<file path="src/rtl/instr_fetch_unit.sv">
`default_nettype none
// instr_fetch_unit: owns the PC, fetches from a synchronous ROM and hands words to the control unit via run/Din/Done.
// Optional issue watchdog (err output) is built when FETCH_TIMEOUT_EN is defined.
module instr_fetch_unit #(
  parameter int ADDR_W  = 5,
  parameter int DATA_W  = 9,
  parameter int MEM_LAT = 1
) (
  input  logic              clk,
  input  logic              resetn,
  input  logic              start,
  output logic [ADDR_W-1:0] mem_addr,
  output logic              mem_rd,
  input  logic [DATA_W-1:0] mem_data,
  output logic [DATA_W-1:0] Din,
  output logic              run,
  input  logic              Done,
  output logic [ADDR_W-1:0] pc,
  output logic              halted,
  output logic              busy,
  output logic              err
);

  typedef enum logic [2:0] {
    IDLE     = 3'd0,
    REQ      = 3'd1,
    WAIT     = 3'd2,
    IMM_REQ  = 3'd3,
    IMM_WAIT = 3'd4,
    ISSUE    = 3'd5
  } state_t;

  localparam logic [1:0]        CNT_INIT = 2'(MEM_LAT - 1);
  localparam logic [ADDR_W-1:0] PC_ONE   = {{(ADDR_W-1){1'b0}}, 1'b1};

  state_t            state, next_state;
  logic [1:0]        wait_cnt;
  logic [DATA_W-1:0] instr_reg, imm_reg, din_hold, issue_word;
  logic              first_issue, wait_last, is_mvi, timeout_hit, err_q;

  assign wait_last  = (wait_cnt == 2'd0);
  assign is_mvi     = (instr_reg[DATA_W-1:DATA_W-3] == 3'b001);
  // The mvi opcode word is shown for exactly one cycle before its immediate.
  assign issue_word = (first_issue || !is_mvi) ? instr_reg : imm_reg;

  assign Din      = (state == ISSUE) ? issue_word : din_hold;
  assign run      = (state == ISSUE);
  assign busy     = (state != IDLE);
  assign mem_rd   = (state == REQ) || (state == IMM_REQ);
  assign mem_addr = mem_rd ? pc : '0;
  assign err      = err_q;

  always_comb begin
    next_state = state;
    case (state)
      IDLE:     if (start && !halted && !err_q) next_state = REQ;
      REQ:      next_state = WAIT;
      WAIT: begin
        if (wait_last) begin
          if (mem_data[DATA_W-1])                          next_state = IDLE;
          else if (mem_data[DATA_W-2:DATA_W-3] == 2'b01)  next_state = IMM_REQ;
          else                                             next_state = ISSUE;
        end
      end
      IMM_REQ:  next_state = IMM_WAIT;
      IMM_WAIT: if (wait_last) next_state = ISSUE;
      ISSUE: begin
        if (Done)             next_state = start ? REQ : IDLE;
        else if (timeout_hit) next_state = IDLE;
      end
      default:  next_state = IDLE;
    endcase
  end

  always_ff @(posedge clk or negedge resetn) begin
    if (!resetn) begin
      state       <= IDLE;
      pc          <= '0;
      wait_cnt    <= 2'd0;
      instr_reg   <= '0;
      imm_reg     <= '0;
      din_hold    <= '0;
      halted      <= 1'b0;
      first_issue <= 1'b0;
    end else begin
      state       <= next_state;
      first_issue <= (next_state == ISSUE) && (state != ISSUE);
      if (mem_rd) begin
        pc       <= pc + PC_ONE;
        wait_cnt <= CNT_INIT;
      end else if ((state == WAIT || state == IMM_WAIT) && !wait_last) begin
        wait_cnt <= wait_cnt - 2'd1;
      end
      if (state == WAIT && wait_last) begin
        instr_reg <= mem_data;
        if (mem_data[DATA_W-1]) halted <= 1'b1;
      end
      if (state == IMM_WAIT && wait_last) imm_reg <= mem_data;
      if (state == IDLE && !start) halted <= 1'b0;
      if (state == ISSUE) din_hold <= issue_word;
    end
  end

`ifdef FETCH_TIMEOUT_EN
  logic [3:0] wdog;

  // Fifteenth consecutive ISSUE cycle without Done trips the watchdog.
  assign timeout_hit = (state == ISSUE) && !Done && (wdog == 4'd14);

  always_ff @(posedge clk or negedge resetn) begin
    if (!resetn) begin
      wdog  <= 4'd0;
      err_q <= 1'b0;
    end else begin
      if (state != ISSUE)  wdog <= 4'd0;
      else if (!Done)      wdog <= wdog + 4'd1;
      if (timeout_hit) err_q <= 1'b1;
    end
  end
`else
  assign timeout_hit = 1'b0;
  assign err_q       = 1'b0;
`endif

endmodule
`default_nettype wire

</file>
<file path="config.mk">
export PLATFORM = asap7
export DESIGN_NAME = instr_fetch_unit
export DESIGN_NICKNAME = d
export VERILOG_FILES = /design/src/rtl/instr_fetch_unit.sv
export SDC_FILE = /design/constraint.sdc
export NUM_CORES = 1
export LEC_CHECK = 0
export ABC_AREA = 1
export BUFFER_PORTS_ARGS = -buffer_cell BUFx2_ASAP7_75t_R
export CORE_ASPECT_RATIO = 1.25
export CORE_MARGIN = 1.2
export CORE_UTILIZATION = 61
export CORNER = BC
export DETAILED_ROUTE_END_ITERATION = 16
export PLACE_DENSITY_LB_ADDON = 0.3
export REMOVE_ABC_BUFFERS = 1
export SLEW_MARGIN = 20
export SYNTH_ARGS = -nofsm -noshare
export SYNTH_HDL_FRONTEND = slang
export SYNTH_SLANG_ARGS = --single-unit
export TNS_END_PERCENT = 100
</file>
<file path="constraint.sdc">
# times in ps, capacitances in fF
create_clock -name clk -period 300 [get_ports clk]
set_input_delay 45 -clock clk [delete_from_list [all_inputs] [get_ports clk]]
set_output_delay 45 -clock clk [all_outputs]
set_load 10 [all_outputs]
</file>
=== After elaboration in Yosys (flattened, before gate mapping) ===
Index checks and enable logic that the tools add are counted.

* Output and inout port bits: 24
* Bits in registers: 39
* Bits of input ports: 13

* Equality and inequality tests: 9
* Multiplexer cells: 16
* Add/subtract/negate cells: 2
* Reductions and logical operators: 20

{| class="wikitable"
|+ Operators with widths
! cell !! count
|-
| two-way mux 3 bit || 6
|-
| two-way mux 9 bit || 2
|-
| case mux 3 bit (6 select lines) || 1
|-
| equality test 3 bit (second input constant) || 3
|-
| equality test 3 x 1 -> 1 bit (second input constant) || 2
|-
| equality test 3 x 2 -> 1 bit (second input constant) || 2
|-
| logical AND 1 bit || 6
|-
| nonzero test 2 bit || 3
|-
| adder 5 x 1 -> 5 bit (second input constant) || 1
|-
| two-way mux 5 bit || 1
|-
| logical NOT 1 bit || 4
|-
| two-way mux 1 bit || 4
|-
| two-way mux 2 bit || 2
|-
| logical NOT 3 bit || 1
|-
| logical OR 1 bit || 3
|-
| inequality test 3 bit (second input constant) || 1
|-
| nonzero test 3 bit || 1
|-
| equality test 2 x 1 -> 1 bit (second input constant) || 1
|-
| logical NOT 2 bit || 1
|-
| AND reduction 2 bit || 1
|-
| subtractor 2 x 1 -> 2 bit (second input constant) || 1
|}

=== Logic depth before layout (Yosys ltp) ===
Gate-level depths: netlist of run 1.

* Depth after elaboration: 7
* Mapped depth: 7
* Mapped depth without buffers: 6

=== Least setup slack after synthesis of run 1 ===
No wires, ideal clock.

* Path kind: register to output
* Start point: register state[1]
* End point: output port Din[3]
* Data required time: 255.0 ps
* Setup slack: 63.8 ps
* Arrival time: 191.2 ps
* Stages on the path, launching flop included: 7
* Path buffers: 1
* Cell sequence: DFFASRHQNx1 -> INVx2 -> NOR3x2 -> INVx3 -> BUFx6f -> AND2x2 -> AOI21x1

* Word-level cells in the longest chain between the ends: 2

{| class="wikitable"
|+ Ends and longest elaborated chain
! element !! line !! source
|-
| from (decl) || 36 || <nowiki>state_t state, next_state;</nowiki>
|-
| from (signal assigned) || 86 || <nowiki>state <= next_state;</nowiki>
|-
| equality test 3 bit || n/a ||
|-
| named net run || 16 || <nowiki>output logic run,</nowiki>
|-
| two-way mux 9 bit || n/a ||
|-
| to (decl) || 15 || <nowiki>output logic [DATA_W-1:0] Din,</nowiki>
|}

The timed path passes the listed nets, and every way through them passes these cells.

=== Worst setup path after layout of run 1 ===
* Start point: register state[1]
* End point: output port Din[4]

* Word-level cells in the longest chain between the ends: 2

{| class="wikitable"
|+ Ends and longest elaborated chain
! element !! line !! source
|-
| equality test 3 bit || 46 || <nowiki>assign Din = (state == ISSUE) ? issue_word : din_hold;</nowiki>
|-
| two-way mux 9 bit || n/a ||
|}

No other way between the ends.

==> results of run 1 <==
-- synth_stat cells --
cell          n  area, um^2
AND2x2        9      0.7873
BUFx12f       2      0.5249
INVx2         4      0.2333
AND3x1        5      0.4374
AND4x1        2      0.2041
AOI22x1       2      0.2916
DFFASRHQNx1  39       14.78
NAND2x1      19       1.662
BUFx6f        3      0.4374
TIELOx1       1     0.04374
TIEHIx1       1     0.04374
NAND2x2       6      0.8748
AND3x2        1      0.1021
AO21x2        8      0.8165
BUFx2         1     0.07290
INVx3         1     0.07290
AO22x1        1      0.1312
AOI21x1      13       1.516
BUFx3         1     0.08748
AO21x1       10      0.8748
NOR3x2        1      0.2916
XOR2x2        5      0.8019
OR2x2         1     0.08748
OAI21x1       4      0.4666
OA21x2        3      0.3062
NOR2x2        3      0.4374
OR4x1         3      0.3062
NOR2x1       25       2.187
INVx1        36       1.575
OAI22x1       1      0.1458
-- final timing paths --
path                                  startpoint                endpoint  cells past startpoint
setup / recovery              state[1]$_DFF_PN0_                  Din[4]                      6
hold / removal                       mem_data[6]  imm_reg[6]$_DFFE_PN0P_                      2
setup reg to reg              state[0]$_DFF_PN0_  imm_reg[6]$_DFFE_PN0P_                      5
hold reg to reg            din_hold[6]$_DFF_PN0_   din_hold[6]$_DFF_PN0_                      1
max in group asynchronous                 resetn      state[1]$_DFF_PN0_                      1
min in group asynchronous                 resetn      state[2]$_DFF_PN0_                      1
-- layer usage --
| layer | routed length (um) | vias up |
|---|---|---|
| M1 | - | 755 |
| M2 | 177 | 1060 |
| M3 | 249 | 95 |
| M4 | 44 | 26 |
| M5 | 25 | 0 |
| M6 | 0 | 0 |
| M7 | 0 | - |
-- cells by family (layout without fill, tap and decap cells) --
family | count (synthesis) | count (layout) | share of synthesized area
buf+inv | 48 | 86 | 0.09814
other cells | 2 | 40 | 0.002859
simple gates | 75 | 75 | 0.2411
flops | 39 | 39 | 0.4831
compound gates | 42 | 42 | 0.1486
xor+xnor | 5 | 5 | 0.02620
-- through the flow --
stage	cells	power [uW]	setup WS [ps]
after detailed placement	336	1098	66.63
after global placement	336	1091	71.52
after global routing	343	1253	7.965
after CTS	343	1215	20.16
final	343	1211	19.03
after floorplan	242	978.0	47.79
-- critical path: stages (launching register included) --
cell and delay, ps:
DFFASRHQNx1 61, INVx2 21, NOR3x2 21, INVx3 23
AND2x2 25, AOI21x1 11, BUFx2 28
-- area by class of cell --
cell class,count,area (um^2)
clock buffer,7,0.7727
fill,255,10.99
inverter,41,1.881
multi-input combinational,122,12.73
sequential,39,14.78
tap,56,1.633
tie,40,1.750
timing repair buffer,38,2.814
-- power by group --
part | internal [uW] | switching [uW]
Sequential | 324 | 50.7
Combinational | 238 | 476
Clock | 59.9 | 61.7
Total | 622 | 589
==> impl_metrics.yaml, run 1 <==
sta:
  holdWs_ps: 20.48
  drv_slew: 0
  hold_viol: 0
  min_period_over_period: 0.9366
  worst_pin_slew_ps: 135.4
  setup_viol: 0
  skew_ps: 3.525
  slew_headroom: 0.5767
  fmax_mhz: 3559
  period_minus_slack_ps: 281.0
  setup_tns_ps: 0
  rsz0062_at_grt: "no"
clocking:
  ctsHoldBuffers: 0
  clk_path_buf_depth: 2
  clock_tree.root_cell: "BUFx2"
  cts_max_level: 2
  cts_tree: "built"
  numCtsBuffers: 5
  path_clk_slew_ps: 25
  clkLatencyLatePin_ps: 39
  cts_setup_buffers: 0
  clock_sink_count: 39
  cts_resized: 0
global_routing:
  grt.overflow.total: 0
  m2_usage: 0.1541
  busiest_layer: "M2"
  grt_util_m3: 0.1461
  grt_pass1_vias: 1910
  grt_use_m4: 0.02717
  grt_max_degree: 40
  grtUsageTotal: 0.07340
  grt_pass1_wl_um: 862
yosys:
  synth.distinct_cells: 30
  postSynthCellCount: 211
  seq_area_frac_synth: 0.4831
  yosysWarnings: 1
  ys_ff_latch: 39
  netlist_area_um2: 30.60
  syn_area_per_cell_um2: 0.1450
routing:
  initialDrtViolationCount: 33
  routedWlPerCell_um: 1.449
  drt_wl_total_um: 497
  vias: 1936
  dr.pass1.iters: 2
  viasPerCell: 5.644
  drtAntennaViolNets: 0
  drc_errors: 0
place:
  hpwl_um: 380.1
  dpl_cell_area_um2: 35.59
  portBuffers: 35
  place_congestion: 0.5090
finish:
  post-route-util: 0.7679
  drive_above_1_share: 0.3031
  n_antenna_cell: 0
  syn_to_final_growth_pct: 18.82
  final_common_cell: "BUFx2"
  fin_area_um2: 36.36
  mostFrequentLayoutCells: "BUFx2 (40), DFFASRHQNx1 (39), TIEHIx1 (39)"
  nets: 300
worst_setup_path:
  path_class: "flop to output port"
  crit_required_ps: 255
  startpoint_type: "flop"
  end_kind: "output port"
  path_max_fanout: 15
  crit_arrival_ps: 236
  r2r_slack_ps: 100
die:
  initial_core_util: 0.6462
  fp.dieW_um: 8.735
  io_pins: 37
  dieArea_um2: 90.14
  coreArea_um2: 47.36
  die_y_um: 10.32
  fp-row-count: 28
worst_hold_path:
  hold_class: "primary input to flop"
pwr:
  peakVddDrop_v: 0.005140
  leakagePower_uw: 0.01637
  cellPowerDensity_nw_per_um2: 33290
run:
  maxCapViolCount: 0
status:
  status: "complete, no violations"
Power figures use the tool's default switching activity.
==> inputs of run 2 (changes only) <==
--- a/config.mk
+++ b/config.mk
@@ -9,7 +9,7 @@
 export BUFFER_PORTS_ARGS = -buffer_cell BUFx2_ASAP7_75t_R
 export CORE_ASPECT_RATIO = 1.25
 export CORE_MARGIN = 1.2
-export CORE_UTILIZATION = 61
+export CORE_UTILIZATION = 26
 export CORNER = BC
 export DETAILED_ROUTE_END_ITERATION = 16
 export PLACE_DENSITY_LB_ADDON = 0.3
==> run 2 against run 1 <==
Worst hold slack worse by 4.7 ps. Sequential share of layout area shrank 1.2 points. Clock power about the same. Critical path depth stayed put. Critical path type unchanged. Largest cell class unchanged. Largest power group unchanged.
==> impl_metrics.yaml, run 2 (same netlist as run 1, synthesis figures left out) <==
clocking:
  clock_sink_count: 39
  cts_setup_buffers: 0
  path_clk_slew_ps: 20
  ctsHoldBuffers: 0
  numCtsBuffers: 5
  clkLatencyLatePin_ps: 43
  clk_path_buf_depth: 2
  clock_tree.root_cell: "BUFx4"
  cts_max_level: 2
  cts_resized: 0
  cts_tree: "built"
finish:
  post-route-util: 0.3285
  final_cells: 376
  nets: 300
  syn_to_final_growth_pct: 22.58
  n_antenna_cell: 0
  drive_above_1_share: 0.3056
  mostFrequentLayoutCells: "DFFASRHQNx1 (39), TIEHIx1 (39), INVx1 (36)"
pwr:
  peakVddDrop_v: 0.005974
  power_frac_clock: 0.101
  combPwrFrac: 0.590
  leakagePower_uw: 0.01636
  p_int_uw: 609.6
  cellPowerDensity_nw_per_um2: 32300
  power_uw: 1212
  pwr-share-seq: 0.309
  p_sw_frac: 0.4969
  power_switching_uw: 602.1
place:
  placed_cells: 368
  place_congestion: 0.5049
  hpwl_um: 410.2
  portBuffers: 35
routing:
  initialDrtViolationCount: 75
  routedWlPerCell_um: 1.476
  wl_m3_um: 275
  vias: 1902
  m2Wirelength_um: 219
  dr.pass1.iters: 3
  drt_wl_total_um: 555
  drtAntennaViolNets: 0
  drc_errors: 0
  wl_m4_um: 36
  viasPerCell: 5.059
sta:
  period_minus_slack_ps: 280.4
  drv_slew: 0
  skew_ps: 3.109
  min_period_over_period: 0.9348
  rsz0062_at_grt: "no"
  setup_viol: 0
  setup_tns_ps: 0
  worst_pin_slew_ps: 136.8
  holdWs_ps: 15.78
  slew_headroom: 0.5726
  fmax_mhz: 3566
  hold_viol: 0
die:
  die_y_um: 14.53
  fp-row-count: 44
  fp.dieW_um: 12.10
  io_pins: 37
  coreArea_um2: 114.2
  dieArea_um2: 175.8
  initial_core_util: 0.2680
global_routing:
  grt_pass1_vias: 1946
  grt_max_degree: 40
  grt.overflow.total: 0
  grt_pass1_wl_um: 922
  grtUsageTotal: 0.04029
worst_setup_path:
  startpoint_type: "flop"
  critPathSlowestCell: "DFFASRHQNx1"
  path_class: "flop to output port"
  crit_chain: "INVx2, NOR3x2, INVx3, AND2x2, AOI21x1, BUFx2"
  crit_required_ps: 255
  rr_worst_depth: 5
  cp-endpoint: "Din[0]"
  end_kind: "output port"
  cp_top_family: "buffers and inverters"
  startpoint: "state[1]$_DFF_PN0_"
  path_max_fanout: 15
  crit_buf_inv: 3
  rr_startpoint: "state[0]$_DFF_PN0_"
  crit_arrival_ps: 235
  max_stage_delay_ps: 60
  r2r_slack_ps: 102
  worst-path-stages: 6
  r2r_end: "imm_reg[7]$_DFFE_PN0P_"
worst_hold_path:
  hold_class: "primary input to flop"
run:
  maxCapViolCount: 0
status:
  status: "complete, no violations"
-- run 2: layout make-up --
class / count / area, um^2
fillers: 603 / 76.68
inverters: 41 / 1.881
clock buffers: 5 / 0.5103
repair buffers: 38 / 2.814
clock inverters: 3 / 0.4811
tie cells: 40 / 1.750
well taps: 88 / 2.566
multi-input cells: 122 / 12.73
flip-flops and latches: 39 / 14.78
-- run 2: power by group through the flow --
| stage | registers (uW) | clock network (uW) | logic, uW |
|---|---|---|---|
| after floorplan | 390 | 0 | 588 |
| after global placement | 380 | 0 | 719 |
| after detailed placement | 381 | 0 | 722 |
| after CTS | 375 | 126 | 724 |
| after global routing | 379 | 130 | 747 |
| final | 374 | 123 | 715 |
-- run 2: worst min path at each step --
stage	start	slack (ps)	depth (start not counted)	endpoint
finish	mem_data[6]	16	2	imm_reg[6]$_DFFE_PN0P_
global route	mem_data[6]	15	2	imm_reg[6]$_DFFE_PN0P_
CTS	mem_data[6]	15	2	imm_reg[6]$_DFFE_PN0P_
detailed placement	din_hold[6]$_DFF_PN0_	37	1	din_hold[6]$_DFF_PN0_
global placement	din_hold[6]$_DFF_PN0_	37	1	din_hold[6]$_DFF_PN0_
floorplan	resetn	28	0	din_hold[0]$_DFF_PN0_
-- run 2: layer usage --
metal,vias to the layer above,part of all wire,global-route usage
M1,756,-,-
M2,1043,0.39,0.08629
M3,74,0.50,0.08080
M4,29,0.065,0.01656
M5,0,0.045,0.01251
M6,0,0,0
M7,-,0,0
-- run 2: worst reg2reg max path, stage by stage (launching register included) --
cell and delay, ps:
DFFASRHQNx1 55, BUFx3 29, NAND2x2 19, NOR2x2 16
NAND2x2 39, AO21x2 29
-- run 2: through the flow --
| step | worst slack [ps] | area [um^2] |
|---|---|---|
| 2_1_floorplan | 47.79 | 31.14 |
| 6_report | 19.56 | 37.51 |
| 5_1_grt | 7.633 | 37.51 |
| 3_3_place_gp | 69.78 | 36.52 |
| 4_1_cts | 18.36 | 37.51 |
| 3_5_place_dp | 67.27 | 36.52 |
==> inputs of run 3 (changes only) <==
--- a/config.mk
+++ b/config.mk
@@ -6,12 +6,13 @@
 export NUM_CORES = 1
 export LEC_CHECK = 0
 export ABC_AREA = 1
-export BUFFER_PORTS_ARGS = -buffer_cell BUFx2_ASAP7_75t_R
+export ABC_CLOCK_PERIOD_IN_PS = 300
 export CORE_ASPECT_RATIO = 1.25
 export CORE_MARGIN = 1.2
 export CORE_UTILIZATION = 26
 export CORNER = BC
 export DETAILED_ROUTE_END_ITERATION = 16
+export DONT_BUFFER_PORTS = 1
 export PLACE_DENSITY_LB_ADDON = 0.3
 export REMOVE_ABC_BUFFERS = 1
 export SLEW_MARGIN = 20
==> run 3 against run 2 <==
Power is 4.3% lower. Count of clock-buffer cells in the layout up 1. Sequential share of layout area grew 2.8 points. Combinational power decreased by 8.5%. Largest cell class unchanged. Clock skew is 0.45 ps higher. Non-clock buffer count fell by 33. Sequential power is essentially flat. First-iteration DRC count fell by 8.0%. Wire length grew 4.7%. Flip-flop and latch count unchanged. Setup slack improved by 3.0 ps.
==> impl_metrics.yaml, run 3 (same netlist as run 1, synthesis figures left out) <==
worst_setup_path:
  rr_worst_depth: 5
  max_stage_delay_ps: 61
  startpoint_type: "flop"
  crit_required_ps: 255
  crit_chain: "INVx2, NOR3x2, BUFx3, AND2x2, AOI22x1"
  r2r_end: "din_hold[7]$_DFF_PN0_"
  crit_arrival_ps: 232
  rr_startpoint: "state[1]$_DFF_PN0_"
  end_kind: "output port"
  path_max_fanout: 6
  cp_top_family: "flip-flops"
  crit_buf_inv: 2
  path_class: "flop to output port"
  critPathSlowestCell: "DFFASRHQNx1"
  r2r_slack_ps: 94
finish:
  nets: 267
  post-route-util: 0.3064
  final_cells: 343
  n_antenna_cell: 0
  drive_above_1_share: 0.2157
  mostFrequentLayoutCells: "DFFASRHQNx1 (39), TIEHIx1 (39), INVx1 (36)"
  syn_to_final_growth_pct: 14.34
sta:
  fmax_mhz: 3605
  period_minus_slack_ps: 277.4
  rsz0062_at_grt: "no"
  skew_ps: 3.563
  worst_pin_slew_ps: 145.9
  drv_slew: 0
  slew_headroom: 0.5442
  worst_slack_ps: 22.61
  setup_tns_ps: 0
  setup_viol: 0
  hold_viol: 0
  min_period_over_period: 0.9246
routing:
  initialDrtViolationCount: 69
  dr.pass1.iters: 4
  routedWlPerCell_um: 1.694
  vias: 1835
  viasPerCell: 5.350
  drt_wl_total_um: 581
  drtAntennaViolNets: 0
  drc_errors: 0
place:
  placed_cells: 334
  hpwl_um: 417.1
  portBuffers: 0
  dp_slack_ps: 71.48
  place_congestion: 0.4917
clocking:
  cts_resized: 0
  clkLatencyLatePin_ps: 43
  clock_sink_count: 39
  cts_setup_buffers: 0
  cts_max_level: 2
  path_clk_slew_ps: 19
  numCtsBuffers: 5
  clock_tree.root_cell: "BUFx4"
  cts_tree: "built"
  clk_path_buf_depth: 2
  ctsHoldBuffers: 1
die:
  coreArea_um2: 114.2
  dieArea_um2: 175.8
  initial_core_util: 0.2680
  die_y_um: 14.53
  fp-row-count: 44
  io_pins: 37
  fp.dieW_um: 12.10
run:
  maxCapViolCount: 0
worst_hold_path:
  holdPathEnd: "instr_reg[7]$_DFFE_PN0P_"
  holdCritStartpoint: "mem_data[7]"
  min_path_cells: 1
  hold_class: "primary input to flop"
pwr:
  cellPowerDensity_nw_per_um2: 33160
  peakVddDrop_v: 0.006814
  power_uw: 1160
  leakagePower_uw: 0.01491
global_routing:
  grt_pass1_wl_um: 941
  grt_max_degree: 40
  grt.overflow.total: 0
  grt_pass1_vias: 1734
  grtUsageTotal: 0.04279
status:
  status: "complete, no violations"
[run 3: how the worst max path moves through the flow]
stage	from	depth (start not counted)	end	slack (ps)
detailed placement	state[1]$_DFF_PN0_	5	Din[7]	71
CTS	state[1]$_DFF_PN0_	5	Din[7]	22
global placement	state[1]$_DFF_PN0_	5	Din[7]	73
global route	state[1]$_DFF_PN0_	5	Din[7]	15
finish	state[1]$_DFF_PN0_	5	Din[7]	23
floorplan	state[2]$_DFF_PN0_	4	Din[0]	48
[run 3: area by class of cell]
class,count,area (um^2)
timing repair buffer,5,0.4228
fill,560,79.20
clock buffer,6,0.6853
inverter,41,1.881
clock inverter,2,0.1750
multi-input combinational,122,12.73
tap,88,2.566
tie,40,1.750
sequential,39,14.78
[run 3: per-layer routing]
| layer | track usage | wire, um |
|---|---|---|
| M7 | 0 | 0 |
| M6 | 0 | 0 |
| M5 | 0.01621 | 30 |
| M4 | 0.02014 | 45 |
| M3 | 0.08578 | 288 |
| M2 | 0.08686 | 217 |
[run 3: per-stage QoR]
step	area, um^2	hold WS (ps)
2_1_floorplan	31.14	28.10
3_3_place_gp	34.06	29.29
3_5_place_dp	34.06	29.36
4_1_cts	34.99	2.270
5_1_grt	34.99	0.9592
6_report	34.99	2.768
[run 3: where the power goes]
group          leakage, uW  total [uW]  internal, uW  switching (uW)
Sequential         0.00449         374           324            49.6
Clock             0.000663         132          59.5            72.4
Combinational      0.00975         654           190             465
